`src/rtl/exe_stage_pkg.sv`:
```
`default_nettype none
// +----------------------------------------------------------------------+
// | Package : exe_stage_pkg                                              |
// | Brief   : EX stage types: input record, ALU/M opcodes, mul-div FSM.  |
// | Rev     : 1.0  initial release                                       |
// +----------------------------------------------------------------------+
package exe_stage_pkg;

  // Bit 4 marks an M-extension op; within M ops bit 2 = divide family,
  // bit 1 = remainder, bit 0 = unsigned (for divide).
  typedef enum logic [4:0] {
    OP_ADD    = 5'd0,
    OP_SUB    = 5'd1,
    OP_SLL    = 5'd2,
    OP_SLT    = 5'd3,
    OP_SLTU   = 5'd4,
    OP_XOR    = 5'd5,
    OP_SRL    = 5'd6,
    OP_SRA    = 5'd7,
    OP_OR     = 5'd8,
    OP_AND    = 5'd9,
    OP_MUL    = 5'd16,
    OP_MULH   = 5'd17,
    OP_MULHSU = 5'd18,
    OP_MULHU  = 5'd19,
    OP_DIV    = 5'd20,
    OP_DIVU   = 5'd21,
    OP_REM    = 5'd22,
    OP_REMU   = 5'd23
  } alu_op_e;

  typedef struct packed {
    logic [4:0]  rd;
    logic [31:0] opr_a;
    logic [31:0] opr_b;
    logic [31:0] store_data;
    alu_op_e     alu_op;
    logic        rf_en;
    logic        dm_en;
    logic [1:0]  wb_sel;
  } exe_stage_in_t;

  typedef enum logic [1:0] {
    S_IDLE = 2'd0,
    S_MUL  = 2'd1,
    S_DIV  = 2'd2,
    S_DONE = 2'd3
  } muldiv_state_e;

  function automatic logic is_muldiv(input alu_op_e op);
    return op[4];
  endfunction

endpackage
`default_nettype wire

```
`src/rtl/mem_stage_pkg.sv`:
```
`default_nettype none
// +----------------------------------------------------------------------+
// | Package : mem_stage_pkg                                              |
// | Brief   : Interface record handed from EX/MEM into the MEM stage.    |
// | Rev     : 1.0  initial release                                       |
// +----------------------------------------------------------------------+
package mem_stage_pkg;

  typedef struct packed {
    logic [4:0]  rd;
    logic [31:0] opr_b;    // store data for the MEM stage
    logic [31:0] opr_res;  // ALU / mul-div result or memory address
    logic        rf_en;
    logic        dm_en;
    logic [1:0]  wb_sel;
  } mem_stage_in_t;

endpackage
`default_nettype wire

```
`src/rtl/exe_stage_muldiv_unit.sv`:
```
`default_nettype none
// +----------------------------------------------------------------------+
// | Module  : muldiv_unit                                                |
// | Brief   : Iterative shift-add multiplier / restoring divider for the |
// |           RV32M ops, BITS_PER_CYCLE bits retired per cycle.          |
// | Rev     : 1.0  initial release                                       |
// +----------------------------------------------------------------------+
module muldiv_unit
  import exe_stage_pkg::*;
#(
  parameter int XLEN           = 32,
  parameter int BITS_PER_CYCLE = 1
) (
  input  logic            clk,
  input  logic            rst,
  input  logic            start,   // accept a new op (caller guarantees idle)
  input  logic            abort,   // squash whatever is in flight
  input  logic            hold,    // keep DONE until downstream can take it
  input  alu_op_e         op,
  input  logic [XLEN-1:0] a,
  input  logic [XLEN-1:0] b,
  output logic            busy,    // iterating
  output logic            done,    // result valid this cycle
  output logic [XLEN-1:0] result
);

  localparam int N_ITER = XLEN / BITS_PER_CYCLE;
  localparam int CNT_W  = (N_ITER > 1) ? $clog2(N_ITER) : 1;
  localparam logic [CNT_W-1:0] LAST_CNT = CNT_W'(N_ITER - 1);

  muldiv_state_e   state, state_d;
  logic [CNT_W-1:0] cnt;
  logic [XLEN-1:0] acc_hi, acc_lo;   // product hi/lo, or remainder/quotient
  logic [XLEN-1:0] opnd;             // multiplicand or divisor magnitude
  alu_op_e         op_q;
  logic            neg_q;            // negate product / quotient at the end
  logic            rem_neg_q;        // negate remainder at the end

  // Operand decode used only in the accept cycle
  logic            is_div, a_signed, b_signed, a_neg, b_neg;
  logic            div_zero, div_ovf, special;
  logic [XLEN-1:0] a_mag, b_mag;

  assign is_div   = op[2];
  assign a_signed = (op == OP_MULH) || (op == OP_MULHSU) || (op == OP_DIV) || (op == OP_REM);
  assign b_signed = (op == OP_MULH) || (op == OP_DIV) || (op == OP_REM);
  assign a_neg    = a_signed && a[XLEN-1];
  assign b_neg    = b_signed && b[XLEN-1];
  assign a_mag    = a_neg ? -a : a;
  assign b_mag    = b_neg ? -b : b;
  assign div_zero = is_div && (b == '0);
  assign div_ovf  = is_div && b_signed && (a == {1'b1, {(XLEN-1){1'b0}}}) && (b == '1);
  assign special  = div_zero || div_ovf;

  // FSM state register
  always_ff @(posedge clk or posedge rst) begin
    if (rst) state <= S_IDLE;
    else     state <= state_d;
  end

  // Next-state: corner-case divides jump straight to DONE
  always_comb begin
    state_d = state;
    case (state)
      S_IDLE: if (start) state_d = special ? S_DONE : (is_div ? S_DIV : S_MUL);
      S_MUL,
      S_DIV:  if (cnt == LAST_CNT) state_d = S_DONE;
      S_DONE: if (!hold) state_d = S_IDLE;
      default: state_d = S_IDLE;
    endcase
    if (abort) state_d = S_IDLE;
  end

  // One iteration's worth of single-bit steps, unrolled BITS_PER_CYCLE times
  logic [XLEN-1:0] step_hi, step_lo, hi, lo;
  logic [XLEN:0]   shifted, diff, sum;
  always_comb begin
    hi      = acc_hi;
    lo      = acc_lo;
    shifted = '0;
    diff    = '0;
    sum     = '0;
    for (int i = 0; i < BITS_PER_CYCLE; i++) begin
      if (state == S_DIV) begin
        shifted = {hi, lo[XLEN-1]};
        diff    = shifted - {1'b0, opnd};
        if (!diff[XLEN]) begin
          hi = diff[XLEN-1:0];
          lo = {lo[XLEN-2:0], 1'b1};
        end else begin
          hi = shifted[XLEN-1:0];
          lo = {lo[XLEN-2:0], 1'b0};
        end
      end else begin
        sum      = {1'b0, hi} + (lo[0] ? {1'b0, opnd} : {(XLEN+1){1'b0}});
        {hi, lo} = {sum, lo[XLEN-1:1]};
      end
    end
    step_hi = hi;
    step_lo = lo;
  end

  // Operand capture at accept, counter and accumulator update while iterating
  always_ff @(posedge clk or posedge rst) begin
    if (rst) begin
      cnt       <= '0;
      acc_hi    <= '0;
      acc_lo    <= '0;
      opnd      <= '0;
      op_q      <= OP_ADD;
      neg_q     <= 1'b0;
      rem_neg_q <= 1'b0;
    end else if (abort) begin
      cnt <= '0;
    end else if (state == S_IDLE && start) begin
      cnt  <= '0;
      op_q <= op;
      if (div_zero) begin
        // quotient all ones, remainder = dividend; no sign fix-up
        acc_hi    <= a;
        acc_lo    <= '1;
        neg_q     <= 1'b0;
        rem_neg_q <= 1'b0;
      end else if (div_ovf) begin
        acc_hi    <= '0;
        acc_lo    <= a;
        neg_q     <= 1'b0;
        rem_neg_q <= 1'b0;
      end else begin
        opnd      <= is_div ? b_mag : a_mag;
        acc_hi    <= '0;
        acc_lo    <= is_div ? a_mag : b_mag;
        neg_q     <= a_neg ^ b_neg;
        rem_neg_q <= a_neg;
      end
    end else if (state == S_MUL || state == S_DIV) begin
      cnt    <= (cnt == LAST_CNT) ? '0 : cnt + 1'b1;
      acc_hi <= step_hi;
      acc_lo <= step_lo;
    end
  end

  // Sign correction and result selection, meaningful in DONE
  logic [2*XLEN-1:0] prod_s;
  logic [XLEN-1:0]   quo_s, rem_s;
  always_comb begin
    prod_s = neg_q ? -{acc_hi, acc_lo} : {acc_hi, acc_lo};
    quo_s  = neg_q ? -acc_lo : acc_lo;
    rem_s  = rem_neg_q ? -acc_hi : acc_hi;
    case (op_q)
      OP_MUL:                       result = prod_s[XLEN-1:0];
      OP_MULH, OP_MULHSU, OP_MULHU: result = prod_s[2*XLEN-1:XLEN];
      OP_DIV, OP_DIVU:              result = quo_s;
      OP_REM, OP_REMU:              result = rem_s;
      default:                      result = '0;
    endcase
  end

  assign busy = (state == S_MUL) || (state == S_DIV);
  assign done = (state == S_DONE);

endmodule
`default_nettype wire

```
`src/rtl/exe_stage.sv`:
```
`default_nettype none
// +----------------------------------------------------------------------+
// | Module  : exe_stage                                                  |
// | Brief   : RV32IM execute stage: single-cycle ALU, iterative mul/div, |
// |           EX/MEM pipeline register and upstream stall generation.    |
// | Rev     : 1.0  initial release                                       |
// +----------------------------------------------------------------------+
module exe_stage
  import exe_stage_pkg::*;
  import mem_stage_pkg::*;
#(
  parameter int XLEN           = 32,
  parameter int BITS_PER_CYCLE = 1
) (
  input  logic          clk,
  input  logic          rst,
  input  exe_stage_in_t exe_in,
  input  logic          valid_in,
  input  logic          flush,
  input  logic          stall_in,
  output logic          stall_out,
  output mem_stage_in_t mem_out,
  output logic          valid_out
);

  if (XLEN != 32) begin : g_xlen_check
    $error("exe_stage: only XLEN=32 is supported");
  end
  if (BITS_PER_CYCLE != 1 && BITS_PER_CYCLE != 2 && BITS_PER_CYCLE != 4) begin : g_bpc_check
    $error("exe_stage: BITS_PER_CYCLE must be 1, 2 or 4");
  end

  logic            is_m, md_busy, md_done, md_idle, accept;
  logic [XLEN-1:0] md_result, alu_res;
  logic [4:0]      shamt;

  assign is_m    = is_muldiv(exe_in.alu_op);
  assign md_idle = !md_busy && !md_done;
  assign accept  = md_idle && valid_in && is_m && !flush;
  assign shamt   = exe_in.opr_b[4:0];

  // Hold upstream while an M op is accepted or running, while a finished
  // result waits for MEM, or while an ALU op cannot move into EX/MEM.
  assign stall_out = !rst && !flush &&
                     (md_busy || (md_done && stall_in) ||
                      (md_idle && valid_in && (is_m || stall_in)));

  muldiv_unit #(
    .XLEN           (XLEN),
    .BITS_PER_CYCLE (BITS_PER_CYCLE)
  ) u_muldiv (
    .clk    (clk),
    .rst    (rst),
    .start  (accept),
    .abort  (flush),
    .hold   (stall_in),
    .op     (exe_in.alu_op),
    .a      (exe_in.opr_a),
    .b      (exe_in.opr_b),
    .busy   (md_busy),
    .done   (md_done),
    .result (md_result)
  );

  // Single-cycle RV32I ALU
  always_comb begin
    alu_res = '0;
    case (exe_in.alu_op)
      OP_ADD:  alu_res = exe_in.opr_a + exe_in.opr_b;
      OP_SUB:  alu_res = exe_in.opr_a - exe_in.opr_b;
      OP_SLL:  alu_res = exe_in.opr_a << shamt;
      OP_SLT:  alu_res = {{(XLEN-1){1'b0}}, $signed(exe_in.opr_a) < $signed(exe_in.opr_b)};
      OP_SLTU: alu_res = {{(XLEN-1){1'b0}}, exe_in.opr_a < exe_in.opr_b};
      OP_XOR:  alu_res = exe_in.opr_a ^ exe_in.opr_b;
      OP_SRL:  alu_res = exe_in.opr_a >> shamt;
      OP_SRA:  alu_res = $unsigned($signed(exe_in.opr_a) >>> shamt);
      OP_OR:   alu_res = exe_in.opr_a | exe_in.opr_b;
      OP_AND:  alu_res = exe_in.opr_a & exe_in.opr_b;
      default: alu_res = '0;
    endcase
  end

  // Destination and control of the M op, captured when it is accepted
  logic [4:0]  md_rd;
  logic [31:0] md_store;
  logic        md_rf_en, md_dm_en;
  logic [1:0]  md_wb_sel;
  always_ff @(posedge clk or posedge rst) begin
    if (rst) begin
      md_rd     <= '0;
      md_store  <= '0;
      md_rf_en  <= 1'b0;
      md_dm_en  <= 1'b0;
      md_wb_sel <= '0;
    end else if (accept) begin
      md_rd     <= exe_in.rd;
      md_store  <= exe_in.store_data;
      md_rf_en  <= exe_in.rf_en;
      md_dm_en  <= exe_in.dm_en;
      md_wb_sel <= exe_in.wb_sel;
    end
  end

  // EX/MEM register: flush, mul/div result, ALU result or bubble.
  // A flush while MEM stalls leaves the older instruction in EX/MEM intact.
  always_ff @(posedge clk or posedge rst) begin
    if (rst) begin
      mem_out   <= '0;
      valid_out <= 1'b0;
    end else if (!stall_in) begin
      if (flush) begin
        mem_out   <= '0;
        valid_out <= 1'b0;
      end else if (md_done) begin
        mem_out.rd      <= md_rd;
        mem_out.opr_b   <= md_store;
        mem_out.opr_res <= md_result;
        mem_out.rf_en   <= md_rf_en;
        mem_out.dm_en   <= md_dm_en;
        mem_out.wb_sel  <= md_wb_sel;
        valid_out       <= 1'b1;
      end else if (md_idle && valid_in && !is_m) begin
        mem_out.rd      <= exe_in.rd;
        mem_out.opr_b   <= exe_in.store_data;
        mem_out.opr_res <= alu_res;
        mem_out.rf_en   <= exe_in.rf_en;
        mem_out.dm_en   <= exe_in.dm_en;
        mem_out.wb_sel  <= exe_in.wb_sel;
        valid_out       <= 1'b1;
      end else begin
        mem_out   <= '0;
        valid_out <= 1'b0;
      end
    end
  end

endmodule
`default_nettype wire

```
`config.mk`:
```
export PLATFORM = asap7
export DESIGN_NAME = exe_stage
export DESIGN_NICKNAME = d
export VERILOG_FILES = /design/src/rtl/exe_stage_pkg.sv /design/src/rtl/mem_stage_pkg.sv /design/src/rtl/exe_stage_muldiv_unit.sv /design/src/rtl/exe_stage.sv
export SDC_FILE = /design/constraint.sdc
export NUM_CORES = 2
export LEC_CHECK = 0
export BUFFER_PORTS_ARGS = -buffer_cell BUFx2_ASAP7_75t_R
export CORE_ASPECT_RATIO = 2
export CORE_MARGIN = 1
export CORE_UTILIZATION = 57
export CORNER = TC
export DETAILED_ROUTE_END_ITERATION = 12
export HOLD_SLACK_MARGIN = 15.0
export PLACE_DENSITY = 0.88
export RECOVER_POWER = 100
export SLEW_MARGIN = 20
export SYNTH_ARGS = -nofsm -noshare
export SYNTH_HDL_FRONTEND = slang
export SYNTH_HIERARCHICAL = 1
export SYNTH_MINIMUM_KEEP_SIZE = 0
export SYNTH_SLANG_ARGS = --single-unit
```
`constraint.sdc`:
```
# times in ps, capacitances in fF
create_clock -name clk -period 710 [get_ports clk]
set_input_delay 35.5 -clock clk [delete_from_list [all_inputs] [get_ports clk]]
set_output_delay 35.5 -clock clk [all_outputs]
set_load 0.5 [all_outputs]
```
==> results.sh <==
export IMPL_status="finished with violations"
export IMPL_violations="capacitance limit, slew limit"
export IMPL_seq_area_frac_synth=0.177
export IMPL_min_period_over_period=0.905
export IMPL_nNetsFinal=4514
export IMPL_diodes=0
export IMPL_place_hpwl_mm=11.8
export IMPL_ctsHoldBuffers=98
export IMPL_cts_buffers=14
export IMPL_vdd_drop_max_uv=3690
export IMPL_drv_slew=148
export IMPL_critPathKind="reg2reg"
export IMPL_seq_area_um2=85.3
export IMPL_wire_per_inst_um=3.34
export IMPL_arrival_ps=707
export IMPL_grt_overflow=0
export IMPL_firstDrtPassIters=5
export IMPL_port_buffers=189
export IMPL_yosysUniqueCellTypes=47
export IMPL_synth_area_per_cell_um2=0.117
export IMPL_r2r_start="u_muldiv/state[0]$_DFFE_PP0P_"
export IMPL_grt_usage=0.185
export IMPL_clk_pin_slew_ps=17
export IMPL_finalInstanceArea_um2=509
export IMPL_start_util=0.572
export IMPL_dieHeight_um=43.1
export IMPL_synth_cells=4136
export IMPL_area_growth_pct=5.62
export IMPL_hold_start="exe_in[86]"
export IMPL_worstSetupEndpointType="flip-flop"
export IMPL_drtIter0Drc=1586
export IMPL_drc=0
export IMPL_relSlewSlack=-0.666
export IMPL_syn_area_um2=482
export IMPL_rsz0062_at_grt="false"
export IMPL_pin_count=190
export IMPL_period_needed_ps=643
export IMPL_worst_pin_slew_ps=533
export IMPL_crit_start="u_muldiv/state[0]$_DFFE_PP0P_"
export IMPL_grt_pass1_vias=37800
export IMPL_finalSetupViolCount=0
export IMPL_worst_setup_path_start_kind="flip-flop"
export IMPL_crit_required_ps=774
export IMPL_clk_path_buf_depth=3
export IMPL_wl_m3_mm=7.81
export IMPL_cts_num_sinks=225
export IMPL_fin_cells=4706
export IMPL_cap_violations=1
export IMPL_m2_length_mm=3.98
export IMPL_routabilityCongestion=0.694
export IMPL_hold_viol=0
export IMPL_p_leak_nw=395
export IMPL_whs_ps=17.4
export IMPL_multi_input_area_um2=355
export IMPL_core_area_um2=842
export IMPL_ctsRootBufferMaster="BUFx8"
export IMPL_cts_resized=0
export IMPL_vias_per_cell=9.55
export IMPL_placedCellCount=4582
export IMPL_fin_skew_ps=12.9
export IMPL_path_max_fanout=62
export IMPL_fillCellCount=3879
export IMPL_dieWidth_um=22.6
export IMPL_place_area_um2=496
export IMPL_synth_seq_cells=225
export IMPL_powerDensity_nw_per_um2=6580
export IMPL_htreeDepth=1
export IMPL_grt_pass1_wl_mm=22.6
export IMPL_die_area_um2=973
export IMPL_finalWirelength_mm=15.7
export IMPL_max_freq_mhz=1560
export IMPL_post_cts_setup_buffers=0
export IMPL_hp_class="in2reg"
export IMPL_m4_wirelength_mm=2.98
export IMPL_clk_latency_ps=92
export IMPL_grt_start_max_net_pins=116
export IMPL_fp_row_count=152
export IMPL_vias=45000
export IMPL_ant_nets=0
export IMPL_drive_gt1_frac=0.420
export IMPL_tns_ps=0
export IMPL_yosys_warnings=33
export IMPL_cts_tree="built"
[registers in the layout, indices dropped and copies added, names as in the netlist, 5 cells and up]
| signal | cells |
|---|---|
| u_muldiv/cnt | 5 |
| u_muldiv/opnd | 32 |
| mem_out | 73 |
| u_muldiv/op_q | 5 |
| md_store | 32 |
| md_rd | 5 |
| u_muldiv/acc_hi | 32 |
| u_muldiv/acc_lo | 32 |
[area by class of cell]
type                       count  share of cell area
multi-input combinational   3215               0.698
tap                          304              0.0174
tie                          225              0.0193
clock inverter                 6             0.00226
clock buffer                  18             0.00919
inverter                     336              0.0290
timing repair buffer         377              0.0574
sequential                   225               0.168
[through the flow]
| stage | util | power, mW | worst slack, ps |
|---|---|---|---|
| 2_1_floorplan | - | 2.69 | 20.9 |
| 3_3_place_gp | 0.589 | 2.95 | 109 |
| 3_5_place_dp | 0.589 | 2.98 | 103 |
| 4_1_cts | 0.605 | 3.28 | 114 |
| 5_1_grt | 0.605 | 3.41 | 67.1 |
| 6_report | 0.605 | 3.35 | 67.3 |
[layout by cell type (no fill, tap or decap), types with 28 or more instances in the layout]
master / n
AND2x2: 243
AO22x1: 131
OA21x2: 296
XNOR2x2: 267
OR2x2: 152
BUFx2: 303
TIEHIx1: 225
BUFx3: 69
AND4x1: 53
AO221x1: 77
OA211x2: 227
AO32x1: 37
DFFASRHQNx1: 225
XOR2x2: 70
MAJx2: 96
INVx1: 332
NAND2x1: 189
OR4x1: 70
NOR2x1: 117
AO21x1: 474
AND3x1: 159
AOI211x1: 30
OR3x1: 182
OAI21x1: 84
AOI21x1: 69
AO222x2: 28
[report_power, final]
group,switching [mW],total [mW],leakage [nW],internal (mW)
clock,0.155,0.300,8.28,0.145
sequential,0.171,0.613,37.7,0.442
combinational,1.15,2.44,349,1.29
[Yosys cell counts, drive strengths merged]
| cell | instances | share of area |
|---|---|---|
| AND2 | 243 | 0.044 |
| AND3 | 159 | 0.029 |
| AND4 | 53 | 0.011 |
| AND5 | 19 | 0.0046 |
| AO21 | 475 | 0.086 |
| AO211 | 6 | 0.0029 |
| AO22 | 131 | 0.036 |
| AO221 | 77 | 0.023 |
| AO222 | 28 | 0.010 |
| AO31 | 13 | 0.0063 |
| AO32 | 37 | 0.0090 |
| AO33 | 2 | 0.00060 |
| AOI21 | 69 | 0.017 |
| AOI211 | 30 | 0.011 |
| AOI22 | 10 | 0.0030 |
| AOI221 | 8 | 0.0034 |
| BUF | 358 | 0.055 |
| DFFASRHQN | 225 | 0.18 |
| FA | 5 | 0.0021 |
| INV | 336 | 0.031 |
| MAJ | 96 | 0.026 |
| NAND2 | 189 | 0.034 |
| NAND3 | 4 | 0.0013 |
| NOR2 | 117 | 0.021 |
| NOR3 | 11 | 0.0037 |
| OA21 | 296 | 0.063 |
| OA211 | 227 | 0.055 |
| OA22 | 24 | 0.0073 |
| OA221 | 2 | 0.00097 |
| OA222 | 6 | 0.0022 |
| OA31 | 5 | 0.0023 |
| OA33 | 3 | 0.00091 |
| OAI21 | 84 | 0.020 |
| OAI22 | 16 | 0.0048 |
| OR2 | 152 | 0.028 |
| OR3 | 183 | 0.033 |
| OR4 | 70 | 0.015 |
| OR5 | 22 | 0.0053 |
| TIEHI | 2 | 0.00018 |
| XNOR2 | 273 | 0.091 |
| XOR2 | 70 | 0.023 |
[critical path, cell delays in order (launching register included)]
cell         delay, ps
DFFASRHQNx1         63
BUFx2               83
NOR2x1              38
BUFx2               91
NOR2x1             114
BUFx2              104
AND3x1              55
AO21x1              21
AO21x1              16
[metal layers]
metal  global-route usage  share of wire  vias up
M2                  0.385           0.25    23400
M1                      -              -    15200
M5                 0.0619          0.056       26
M7                0.00284         0.0018        -
M3                  0.390           0.50     5696
M6                0.00103         0.0018       10
M4                 0.0601           0.19      631
[cells by family (layout without fill, tap and decap cells)]
kind of cell | after synthesis | count (layout) | synth area share
buf+inv | 694 | 737 | 0.0857
compound gates | 1549 | 1549 | 0.364
flops | 225 | 225 | 0.177
simple gates | 1222 | 1222 | 0.230
other cells | 2 | 225 | 0.000181
xor+xnor | 343 | 343 | 0.114
fa+ha+maj | 101 | 101 | 0.0282
[path summary, 6_finish.rpt]
check	to	slack, ps	cells past startpoint
worst min register to register	mem_out[32]$_DFFE_PP0N_	70	3
worst max register to register	u_muldiv/acc_hi[17]$_DFFE_PP0P_	67	8
max in group asynchronous	u_muldiv/acc_hi[11]$_DFFE_PP0P_	300	6
min in group asynchronous	mem_out[25]$_DFFE_PP0N_	52	6
worst min-delay path	u_muldiv/acc_hi[13]$_DFFE_PP0P_	17	3
worst max-delay path	u_muldiv/acc_hi[17]$_DFFE_PP0P_	67	8
No activity file was read; power rests on OpenSTA's default activity.
